--- config.mk ---
export PLATFORM = asap7
export DESIGN_NAME = ifetch_unit
export DESIGN_NICKNAME = d
export VERILOG_FILES = /design/src/rtl/ifetch_unit.sv
export SDC_FILE = /design/constraint.sdc
export NUM_CORES = 1
export LEC_CHECK = 0
export BUFFER_PORTS_ARGS = -buffer_cell BUFx2_ASAP7_75t_R
export CAP_MARGIN = 20
export CELL_PAD_IN_SITES_DETAIL_PLACEMENT = 1
export CELL_PAD_IN_SITES_GLOBAL_PLACEMENT = 1
export CORE_ASPECT_RATIO = 1.25
export CORE_MARGIN = 1
export CORE_UTILIZATION = 42
export CORNER = TC
export CTS_CLUSTER_SIZE = 28
export DETAILED_ROUTE_END_ITERATION = 8
export PLACE_DENSITY = 0.88
export SLEW_MARGIN = 20
export SYNTH_ARGS = -nofsm -noshare
export SYNTH_HDL_FRONTEND = slang
export SYNTH_SLANG_ARGS = --single-unit
--- constraint.sdc ---
# times in ps, capacitances in fF
create_clock -name clk -period 515 [get_ports clk]
set_input_delay 103 -clock clk [delete_from_list [all_inputs] [get_ports clk]]
set_output_delay 103 -clock clk [all_outputs]
set_load 5 [all_outputs]
--- src/rtl/ifetch_unit.sv ---
// Instruction-fetch stage: owns the PC, drives a synchronous instruction ROM and
// presents one instruction per cycle to decode, with stall-hold, redirect and halt.
module ifetch_unit #(
  parameter int              PC_W      = 12,
  parameter logic [PC_W-1:0] RESET_PC  = '0,
  parameter logic [15:0]     NOP_WORD  = 16'h0000,
  parameter logic [15:0]     HALT_WORD = 16'hFFFF
) (
  input  logic            clk,
  input  logic            rst,
  input  logic            i_stall,
  input  logic            i_redirect,
  input  logic [PC_W-1:0] i_redirect_pc,
  output logic            o_rom_rd,
  output logic [PC_W-1:0] o_rom_addr,
  input  logic [15:0]     i_rom_data,
  output logic [15:0]     o_instr,
  output logic [PC_W-1:0] o_instr_pc,
  output logic [PC_W-1:0] o_pc_plus1,
  output logic            o_instr_valid
);

  typedef enum logic [1:0] {
    S_BOOT = 2'd0,
    S_RUN  = 2'd1,
    S_HOLD = 2'd2,
    S_HALT = 2'd3
  } state_t;

  state_t          r_state;
  state_t          w_state_next;
  logic [PC_W-1:0] r_pc;
  logic [PC_W-1:0] r_instr_pc;
  logic            r_instr_valid;
  logic [15:0]     r_hold_q;

  logic [15:0]     w_instr;
  logic [PC_W-1:0] w_fetch_addr;
  logic            w_active;
  logic            w_halt_seen;
  logic            w_issue;
  logic            w_capture;
  logic            w_retire;

  // State register
  always_ff @(posedge clk or posedge rst) begin
    if (rst) begin
      r_state <= S_BOOT;
    end else begin
      r_state <= w_state_next;
    end
  end

  // Next-state logic
  always_comb begin
    w_state_next = r_state;
    if (w_issue) begin
      w_state_next = S_RUN;
    end else begin
      case (r_state)
        S_BOOT: w_state_next = S_RUN;
        S_RUN: begin
          if (w_capture) begin
            w_state_next = S_HOLD;
          end else if (w_retire) begin
            w_state_next = S_HALT;
          end
        end
        S_HOLD: begin
          if (w_retire) begin
            w_state_next = S_HALT;
          end
        end
        default: w_state_next = r_state;
      endcase
    end
  end

  // Output / control decode
  always_comb begin
    w_instr = NOP_WORD;
    if (r_instr_valid) begin
      case (r_state)
        S_RUN:   w_instr = i_rom_data;
        S_HOLD:  w_instr = r_hold_q;
        default: w_instr = NOP_WORD;
      endcase
    end
    w_active     = (r_state == S_RUN) || (r_state == S_HOLD);
    w_halt_seen  = r_instr_valid && (w_instr == HALT_WORD);
    // A halt word that is still held by a stall only retires once decode accepts it.
    w_issue      = !rst && (i_redirect || (w_active && !i_stall && !w_halt_seen));
    w_capture    = (r_state == S_RUN) && i_stall && !i_redirect;
    w_retire     = w_active && !i_stall && !i_redirect && w_halt_seen;
    w_fetch_addr = i_redirect ? i_redirect_pc : r_pc;
  end

  assign o_rom_rd      = w_issue;
  assign o_rom_addr    = w_fetch_addr;
  assign o_instr       = w_instr;
  assign o_instr_pc    = r_instr_pc;
  assign o_pc_plus1    = r_instr_pc + PC_W'(1);
  assign o_instr_valid = r_instr_valid;

  // Datapath registers
  always_ff @(posedge clk or posedge rst) begin
    if (rst) begin
      r_pc          <= RESET_PC;
      r_instr_pc    <= RESET_PC;
      r_instr_valid <= 1'b0;
      r_hold_q      <= NOP_WORD;
    end else begin
      if (w_issue) begin
        r_pc          <= w_fetch_addr + PC_W'(1);
        r_instr_pc    <= w_fetch_addr;
        r_instr_valid <= 1'b1;
      end else if (w_retire) begin
        r_instr_valid <= 1'b0;
      end
      // ROM data is only valid for one cycle, so a stalled instruction is parked here.
      if (w_capture) begin
        r_hold_q <= i_rom_data;
      end
    end
  end

endmodule

# Word level (Yosys, flattened, before mapping)
# Cells that the tools add are included.
# word_totals
register_bits	43
in_bits	32
output_inout_bits	54
# classes
addsub	2
n_eq_ne	3
mux	9
reduce_logical	17
# ops
operator	n
16-bit one-hot mux with 2 select lines	1
12-bit by 1-bit adder with 12-bit output (second input constant)	2
16-bit == test (second input constant)	1
16-bit two-way mux	1
12-bit two-way mux	1
1-bit logical AND	8
2-bit two-way mux	3
2-bit one-hot mux with 3 select lines	1
1-bit logical NOT	4
4-bit nonzero test	1
2-bit by 1-bit == test with 1-bit output (second input constant)	1
2-bit == test (second input constant)	1
2-bit logical NOT	1
1-bit logical OR	2
1-bit two-way mux	2
2-bit nonzero test	1

# Longest topological paths before layout
# Gate-level depths: netlist of the first run.
# logic_depth
depth_word	10
mapped_depth	10
depth_no_buf	6

# Worst setup path before layout of the first run
# OpenSTA, ideal clock, no wires.
# synth_path
path_type	input -> output
start	input rst
end	output o_rom_rd
arrival_ps	356.4
required_time_ps	412.0
setup_slack_ps	55.6
path_stages	5
path_buffers	1
cell_sequence	INVx1 OAI21x1 AO31x2 INVx3 BUFx6f
# synth_via
elab_chain_cells	2
# synth_lines
element	line_no	text
from (decl)	10	input logic rst,
1-bit logical NOT (no source line)	--	
1-bit logical AND	92	w_issue = !rst && (i_redirect || (w_active && !i_stall && !w_halt_seen));
to (decl)	14	output logic o_rom_rd,
# Every way passes these cells.

# Final worst setup path of the first run
# layout_path
start	register r_instr_pc[0], in the netlist o_instr_pc[0]
end	output o_pc_plus1[11]
# layout_via
elab_chain_cells	1
# layout_lines
element	line_no	text
from (decl)	33	logic [PC_W-1:0] r_instr_pc;
from (signal assigned)	115	r_instr_pc <= w_fetch_addr;
12-bit by 1-bit adder with 12-bit output	102	assign o_pc_plus1 = r_instr_pc + PC_W'(1);
to (decl)	19	output logic [PC_W-1:0] o_pc_plus1,
# Every way passes these cells.

==> results_dict.tcl, run 1 <==
set metrics [dict create \
    top_level_ports 86 \
    hpwlAfterDp_um 734 \
    cts_resized 0 \
    num_vias 3285 \
    crit_family "simple AND/OR/NAND/NOR gates" \
    antenna_cells 0 \
    setup_viol 0 \
    fp.dieH_um 13.4 \
    synth.area.top_cells "DFFASRHQNx1, OA21x2, NAND2x1" \
    worstSkewPairLatency_ps 58 \
    drv_cap 0 \
    drive_gt1_frac 0.452 \
    drt_wl_total_um 950 \
    finalSetupTns_ps 0 \
    syn_area_per_cell_um2 0.132 \
    grt_usage 0.0792 \
    die_w_um 11.1 \
    path_buf_inv 1 \
    grt_pass1_vias 3319 \
    grt_max_degree 44 \
    grt_pass1_wl_um 1550 \
    wl_per_cell_um 1.83 \
    rsz0062_at_grt "no" \
    drc 0 \
    ys_warn_count 1 \
    cp_data_required_time_ps 412 \
    netlist_instances 329 \
    ir_drop_uv 2830 \
    min_from "r_pc[5]" \
    crit_type "reg2out" \
    report.final.hold_viol_count 0 \
    synth_area_leader_cell "DFFASRHQNx1" \
    power_leakage_nw 35.7 \
    crit_chain "OR5x1, OR3x1, OR2x2, OR3x1, OR2x2, XNOR2x2, BUFx2" \
    outcome "finished clean" \
    final_nets 469 \
    syn_area_um2 43.6 \
    h-tree-depth 2 \
    yosysTopAreaCellShare 0.374 \
    ctsHoldBuffers 0 \
    first_iter_violations 30 \
    max_stage_delay_ps 83 \
    worst_pin_slew_ps 132 \
    worstPathMaxFanout 6 \
    total_power_uw 425 \
    root_buffer "BUFx4" \
    dieArea_um2 149 \
    ys_ff_latch 43 \
    regToRegStartpoint "r_state[1]" \
    cts_setup_buffers 0 \
    dr.pass1.iters 4 \
    max_freq_mhz 2030 \
    place_congestion 0.510 \
    powerDensity_nw_per_um2 8110 \
    dpl_worst_slack_ps 86.9 \
    worstSetupEndpointType "primary output" \
    cpMaxStageDelayCell "DFFASRHQNx1" \
    layout_setup_ws_ps 21.7 \
    finClkSkew_ps 3.66 \
    area.growth.synth_to_final_pct 20.3 \
    cts_buffers 5 \
    timing.final.crit_share 0.958 \
    min_path_type "reg2reg" \
    seq_area_frac_synth 0.374 \
    rows 41 \
    max_slew_margin 0.586 \
    synth.distinct_cells 32 \
    clk_pin_slew_worst_paths_ps 27 \
    worstPathArrival_ps 390 \
    vias_per_cell 6.32 \
    finalCriticalPeriod_ps 493 \
    start_kind "flip-flop" \
    portBuffers 85 \
    final_max_slew_viol_count 0 \
    start_util 0.434 \
    core_um2 100 \
    ant_nets 0 \
    gr-total-overflow 0 \
    startpoint "o_instr_pc[0]" \
    clock_sinks 43 \
    cts_buffer_depth 2 \
    cts_tree "done" \
]
[stage by stage]
| stage | hold WS (ps) | cell area, um2 | utilization | instances |
|---|---|---|---|---|
| 6_report | 57.1 | 52.4 | 0.522 | 520 |
| 5_1_grt | 58.5 | 52.4 | 0.522 | 520 |
| 4_1_cts | 57.5 | 52.4 | 0.522 | 520 |
| 3_5_place_dp | 58.7 | 51.5 | 0.513 | 512 |
| 3_3_place_gp | 58.0 | 51.5 | 0.513 | 512 |
| 2_1_floorplan | 56.7 | 45.4 | - | 371 |
[sequential cells by signal, indices dropped and copies added, names as in the netlist]
name and flops:
r_hold_q 16, r_pc 12, r_state 2, o_instr_valid 1
o_instr_pc 12
[worst paths after layout]
check,to,slack [ps],cells after the start
worst max-delay path,o_pc_plus1[11],22,7
worst min-delay path,r_pc[5],57,1
worst max register to register,o_instr_pc[2],129,7
worst min register to register,r_pc[5],57,1
max in group asynchronous,r_hold_q[10],396,3
min in group asynchronous,o_instr_valid,88,3
[final cells by class]
class                           count  area, um2
Fill cell                         746       48.0
Clock buffer                        6      0.714
Timing Repair Buffer               92       6.87
Tie cell                           43       1.88
Inverter                           29       1.36
Sequential cell                    43       16.3
Multi-Input combinational cell    223       22.7
Clock inverter                      2      0.175
Tap cell                           82       2.39
[cell usage in the layout (no fill, tap or decap), types with 2 or more instances in the layout]
master | netlist | routed
BUFx2 | 14 | 85
AND3x1 | 12 | 12
DFFASRHQNx1 | 43 | 43
BUFx3 | 10 | 6
OAI21x1 | 6 | 6
AO21x1 | 22 | 22
AOI21x1 | 5 | 5
NAND2x1 | 33 | 33
INVx3 | 1 | 2
AND2x2 | 15 | 15
OR4x1 | 4 | 4
OA222x2 | 2 | 2
INVx2 | 3 | 4
OA21x2 | 39 | 39
OA22x2 | 2 | 2
XNOR2x2 | 8 | 8
NOR2x1 | 21 | 21
BUFx4 | 0 | 5
OR2x2 | 15 | 15
AND4x1 | 14 | 14
OR3x1 | 9 | 9
INVx1 | 25 | 24
XOR2x2 | 9 | 9
TIEHIx1 | 1 | 43
[per-layer routing]
layer  global-route usage  up-vias  routed length, um
M6                      0        0                  0
M3                  0.167      178                479
M1                      -     1250                  -
M7                      0        -                  0
M4                 0.0266       37                 88
M5                 0.0265        2                 34
M2                  0.164     1818                348
[power by group]
part	total, mW	switching (mW)	internal, mW	leakage (nW)
logic	0.215	0.119	0.0956	26.6
clock network	0.0631	0.0353	0.0278	1.11
registers	0.148	0.0231	0.124	8.04
total	0.425	0.177	0.248	35.7
[cells in the mapped netlist]
cell type,number
OR2x2,15
INVx2,3
INVx3,1
TIEHIx1,1
AO31x2,1
NOR2x2,1
OA21x2,39
BUFx6f,7
AND3x1,12
NOR3x1,1
NAND2x1,33
AND2x2,15
OR5x1,1
XNOR2x2,8
NOR2x1,21
AO22x2,1
XOR2x2,9
BUFx2,14
DFFASRHQNx1,43
OA22x2,2
AO22x1,1
AND4x1,14
AO21x1,22
OA222x2,2
OR3x1,9
AOI221x1,1
BUFx3,10
OAI21x1,6
BUFx4f,2
OR4x1,4
INVx1,25
AOI21x1,5
[cell families (layout without fill, tap and decap cells)]
family | count (synthesis) | after routing | synth area share
other cells | 1 | 43 | 0.00100
xor+xnor | 17 | 17 | 0.0626
flops | 43 | 43 | 0.374
buf+inv | 62 | 129 | 0.103
simple gates | 126 | 126 | 0.263
compound gates | 80 | 80 | 0.196
Note: power is estimated with default switching activity, not from simulation.
==> inputs of run 2 (changes only) <==
--- a/config.mk
+++ b/config.mk
@@ -15,6 +15,7 @@
 export CORNER = TC
 export CTS_CLUSTER_SIZE = 28
 export DETAILED_ROUTE_END_ITERATION = 8
+export MAX_ROUTING_LAYER = M5
 export PLACE_DENSITY = 0.88
 export SLEW_MARGIN = 20
 export SYNTH_ARGS = -nofsm -noshare
==> results_dict.tcl, run 2 (synthesis gave the netlist of run 1 again) <==
set metrics [dict create \
    ir_drop_uv 2940 \
    max_flop_register "r_hold_q" \
    cts_buffers 5 \
    rsz0062_at_grt "no" \
    start_util 0.434 \
    rrSetupSlack_ps 130 \
    place_congestion 0.548 \
    clk_pin_slew_worst_paths_ps 25 \
    timing.final.crit_share 0.960 \
    max_freq_mhz 2020 \
    grt_pass1_vias 3256 \
    drv_cap 0 \
    drc 0 \
    largest_register_ffs 16 \
    dpl_worst_slack_ps 84.3 \
    die_w_um 11.1 \
    grt_usage 0.103 \
    cts_buffer_depth 2 \
    hpwlAfterDp_um 733 \
    vias_per_cell 6.30 \
    ctsHoldBuffers 0 \
    finalSetupTns_ps 0 \
    cts_tree "done" \
    power_leakage_nw 35.8 \
    crit_type "reg2out" \
    multiInputGateArea_um2 22.7 \
    layout_commonest_cell "BUFx2" \
    wl_per_cell_um 1.82 \
    cts_setup_buffers 0 \
    dieArea_um2 149 \
    final_max_slew_viol_count 0 \
    rows 41 \
    min_path_type "reg2reg" \
    core_um2 100 \
    final_nets 469 \
    gr-total-overflow 0 \
    ant_nets 0 \
    worstPathArrival_ps 391 \
    top_level_ports 86 \
    num_vias 3274 \
    clock_sinks 43 \
    worstSkewPairLatency_ps 58 \
    root_buffer "BUFx4" \
    antenna_cells 0 \
    dr.pass1.iters 3 \
    start_kind "flip-flop" \
    fp.dieH_um 13.4 \
    worst_pin_slew_ps 133 \
    cts_resized 0 \
    layout_setup_ws_ps 20.7 \
    cp_data_required_time_ps 412 \
    grt_max_degree 44 \
    finClkSkew_ps 3.77 \
    h-tree-depth 2 \
    max_slew_margin 0.585 \
    fillers 757 \
    first_iter_violations 69 \
    portBuffers 85 \
    setup_viol 0 \
    outcome "finished clean" \
    worstSetupEndpointType "primary output" \
    ff_latch_area_um2 16.3 \
    drt_wl_total_um 946 \
    area.growth.synth_to_final_pct 20.5 \
    drive_gt1_frac 0.452 \
    worstPathMaxFanout 6 \
    finalCriticalPeriod_ps 494 \
    powerDensity_nw_per_um2 8160 \
    mostFrequentLayoutCells "BUFx2, DFFASRHQNx1, TIEHIx1, OA21x2, NAND2x1" \
    report.final.hold_viol_count 0 \
    grt_pass1_wl_um 1550 \
]
[run 2: metrics by stage]
| step | power (mW) | hold WS [ps] | cell area (um2) | utilization | cells |
|---|---|---|---|---|---|
| detailed placement | 0.366 | 58.7 | 51.5 | 0.513 | 512 |
| floorplan | 0.327 | 56.7 | 45.4 | - | 371 |
| global placement | 0.362 | 58.0 | 51.5 | 0.513 | 512 |
| CTS | 0.431 | 57.7 | 52.5 | 0.523 | 520 |
| global route | 0.445 | 59.1 | 52.5 | 0.523 | 520 |
| finish | 0.428 | 57.4 | 52.5 | 0.523 | 520 |
[run 2: report_power, final]
group          internal [mW]  switching [mW]  total (mW)
clock network         0.0330          0.0331      0.0661
registers              0.124          0.0233       0.148
logic                 0.0956           0.119       0.214
[run 2: critical path: stages, from the launching register on]
cell and delay, ps:
DFFASRHQNx1 83, OR5x1 60, OR3x1 40, OR2x2 31, OR3x1 36, OR2x2 27, XNOR2x2 28, BUFx2 27
[run 2: final cells by class]
type,instances,share of cell area
clock inverter,1,0.00139
clock buffer,7,0.0169
sequential,43,0.311
tap,82,0.0456
tie,43,0.0358
timing repair buffer,92,0.131
inverter,29,0.0258
multi-input combinational,223,0.433
[run 2: per-layer routing]
layer,share of wire,global-route usage,wire length [um]
M3,0.51,0.172,484
M7,0,-,0
M5,0.031,0.0223,29
M6,0,-,0
M2,0.36,0.165,344
M4,0.093,0.0253,88
[run 2: path summary, 6_finish.rpt]
path                               startpoint             end  cells past startpoint
worst max-delay path            o_instr_pc[0]  o_pc_plus1[11]                      7
worst min-delay path                  r_pc[5]         r_pc[5]                      1
worst max register to register     r_state[1]   o_instr_pc[2]                      7
worst min register to register        r_pc[5]         r_pc[5]                      1
max in group asynchronous                 rst         r_pc[0]                      3
min in group asynchronous                 rst     r_hold_q[4]                      3
==> inputs of run 3 (changes only) <==
--- a/config.mk
+++ b/config.mk
@@ -5,18 +5,19 @@
 export SDC_FILE = /design/constraint.sdc
 export NUM_CORES = 1
 export LEC_CHECK = 0
+export ABC_AREA = 1
 export BUFFER_PORTS_ARGS = -buffer_cell BUFx2_ASAP7_75t_R
 export CAP_MARGIN = 20
 export CELL_PAD_IN_SITES_DETAIL_PLACEMENT = 1
 export CELL_PAD_IN_SITES_GLOBAL_PLACEMENT = 1
 export CORE_ASPECT_RATIO = 1.25
 export CORE_MARGIN = 1
-export CORE_UTILIZATION = 42
+export CORE_UTILIZATION = 40
 export CORNER = TC
 export CTS_CLUSTER_SIZE = 28
 export DETAILED_ROUTE_END_ITERATION = 8
 export MAX_ROUTING_LAYER = M5
-export PLACE_DENSITY = 0.88
+export PLACE_DENSITY = 0.86
 export SLEW_MARGIN = 20
 export SYNTH_ARGS = -nofsm -noshare
 export SYNTH_HDL_FRONTEND = slang
==> results_dict.tcl, run 3 <==
set metrics [dict create \
    outcome "finished clean" \
    finish.utilization 0.501 \
    cp_data_required_time_ps 412 \
    synth_area_leader_cell "DFFASRHQNx1" \
    startpoint "r_state[1]" \
    grt_pass1_wl_um 1430 \
    max_stage_delay_ps 87 \
    clock_sinks 43 \
    drt_wl_total_um 861 \
    hpwlAfterDp_um 680 \
    final_max_slew_viol_count 0 \
    yosys-top-cells-count "NOR2x1, INVx1, AO21x1, DFFASRHQNx1, NAND2x1" \
    report.final.hold_viol_count 0 \
    root_buffer "BUFx4" \
    wl_per_cell_um 1.63 \
    h-tree-depth 2 \
    synth.distinct_cells 27 \
    ant_nets 0 \
    antenna_cells 0 \
    die_w_um 11.2 \
    worst_pin_slew_ps 190 \
    power.share.clock 0.168 \
    yosysTopAreaCellShare 0.384 \
    path_buf_inv 3 \
    finalCriticalPeriod_ps 493 \
    p_int_uw 220 \
    fp.dieH_um 13.5 \
    cts_buffer_depth 2 \
    core_um2 104 \
    ys_warn_count 1 \
    grt_pass1_vias 3085 \
    worstSkewPairLatency_ps 57 \
    dieArea_um2 152 \
    max_flop_register "r_hold_q" \
    worstPathMaxFanout 11 \
    async_reset_ff_frac 1.00 \
    start_util 0.408 \
    ys_ff_latch 43 \
    cts_tree "done" \
    top_level_ports 86 \
    finClkSkew_ps 3.78 \
    drive_gt1_frac 0.336 \
    start_kind "flip-flop" \
    clk_pin_slew_worst_paths_ps 25 \
    max_freq_mhz 2030 \
    syn_area_um2 42.4 \
    pwr-share-comb 0.478 \
    powerDensity_nw_per_um2 7290 \
    synth_ff_type "DFFASRHQNx1" \
    seq_area_frac_synth 0.384 \
    max_slew_margin 0.408 \
    vias_per_cell 5.72 \
    finalSetupTns_ps 0 \
    grt_usage 0.0948 \
    switching_share 0.423 \
    drv_cap 0 \
    cts_resized 0 \
    min_path_type "reg2reg" \
    mostFrequentLayoutCells "BUFx2, NOR2x1, INVx1" \
    worstPathArrival_ps 390 \
    place_congestion 0.553 \
    cpMaxStageDelayCell "DFFASRHQNx1" \
    ir_drop_uv 2050 \
    synth.area.top_cells "DFFASRHQNx1, NOR2x1, AO21x1" \
    gr-total-overflow 0 \
    portBuffers 85 \
    power_leakage_nw 33.1 \
    regToRegStartpoint "r_state[1]" \
    setup_viol 0 \
    layout_commonest_cell "BUFx2" \
    crit_chain "INVx4, NAND2x1, OAI22x1, NAND2x1, NOR2x1, NAND3x1, OAI21x1, INVx1, BUFx2" \
    power_frac_seq 0.353 \
    cp_common_cell "NAND2x1" \
    crit_type "reg2out" \
    final_nets 475 \
    worstSetupEndpointType "primary output" \
    syn_area_per_cell_um2 0.131 \
    dr.pass1.iters 3 \
    timing.final.crit_share 0.957 \
    area.growth.synth_to_final_pct 23.0 \
    drc 0 \
    grt_max_degree 44 \
    cts_buffers 5 \
    first_iter_violations 98 \
    rows 42 \
    min_from "r_pc[6]" \
    p_sw_uw 161 \
    netlist_instances 324 \
    num_vias 3014 \
    largest_register_ffs 16 \
    rsz0062_at_grt "no" \
    post-synth-top-count-cell "NOR2x1" \
    crit_family "simple AND/OR/NAND/NOR gates" \
]
==> run 3: changes by cell type in the layout (fill, tap and decap cells not counted), moves of 14 or more <==
cell | previous run | this run
AO21x1 | 22 | 43
OA21x2 | 39 | 11
OR2x2 | 15 | 0
AND4x1 | 14 | 0
INVx1 | 24 | 44
NOR2x1 | 21 | 55
==> run 3: cell families (layout without fill, tap and decap cells) <==
group | count (synthesis) | in the layout | share of synthesized area
AND/OR/NAND/NOR | 115 | 115 | 0.260
AO/OA/AOI/OAI | 83 | 83 | 0.204
buffers and inverters | 69 | 146 | 0.101
flip-flops | 43 | 43 | 0.384
XOR/XNOR | 13 | 13 | 0.0491
other | 1 | 43 | 0.00103
==> run 3: worst register-to-register path: stages (launching register included) <==
cell and delay [ps]:
DFFASRHQNx1 87, INVx4 18, NAND2x1 62, OAI22x1 39, NAND2x1 24, NOR2x1 15, NAND3x1 25, OAI21x1 15
BUFx3 46, NOR2x1 38, AOI21x1 15, OAI21x1 15
==> run 3: what timing repair did <==
action                     CTS  global route
setup buffers                0             1
setup endpoints to repair    0             1
hold buffers                 0             0
==> run 3: path summary, 6_finish.rpt <==
| check | to | slack [ps] | cells after the start |
|---|---|---|---|
| setup / recovery | o_rom_rd | 22 | 9 |
| hold / removal | r_pc[6] | 55 | 1 |
| setup reg to reg | r_pc[11] | 100 | 11 |
| hold reg to reg | r_pc[6] | 55 | 1 |
| max in group asynchronous | o_instr_pc[3] | 387 | 2 |
| min in group asynchronous | r_state[1] | 93 | 2 |
==> run 3: area by class of cell <==
cell class                 instances  area (um2)
tie                               43        1.88
tap                               84        2.45
sequential                        43        16.3
multi-input combinational        211        21.8
inverter                          50        2.30
clock buffer                       7       0.889
timing repair buffer              89        6.55
fill                             784        51.9
==> run 3: power by group through the flow <==
stage	Sequential (mW)	Combinational, mW	Clock [mW]
after floorplan	0.136	0.148	0
final	0.134	0.182	0.0640
after CTS	0.135	0.183	0.0653
after global routing	0.136	0.191	0.0684
after global placement	0.137	0.180	0
after detailed placement	0.137	0.182	0
==> run 3: metrics by stage <==
| step | cells | hold slack [ps] | power, mW | cell area, um2 | worst slack (ps) |
|---|---|---|---|---|---|
| after detailed placement | 519 | 56.5 | 0.320 | 51.2 | 83.2 |
| after floorplan | 366 | 54.4 | 0.284 | 44.3 | 83.6 |
| final | 527 | 55.1 | 0.380 | 52.2 | 22.0 |
| after global placement | 519 | 55.7 | 0.317 | 51.2 | 89.0 |
| after CTS | 526 | 55.6 | 0.383 | 52.1 | 15.8 |
| after global routing | 527 | 56.8 | 0.395 | 52.2 | 1.43 |
==> run 3: routing by layer <==
| metal | wire (um) | track usage | vias up |
|---|---|---|---|
| M1 | - | - | 1200 |
| M2 | 327 | 0.156 | 1636 |
| M3 | 417 | 0.148 | 144 |
| M4 | 87 | 0.0310 | 34 |
| M5 | 29 | 0.0211 | 0 |
| M6 | 0 | - | 0 |
| M7 | 0 | - | - |
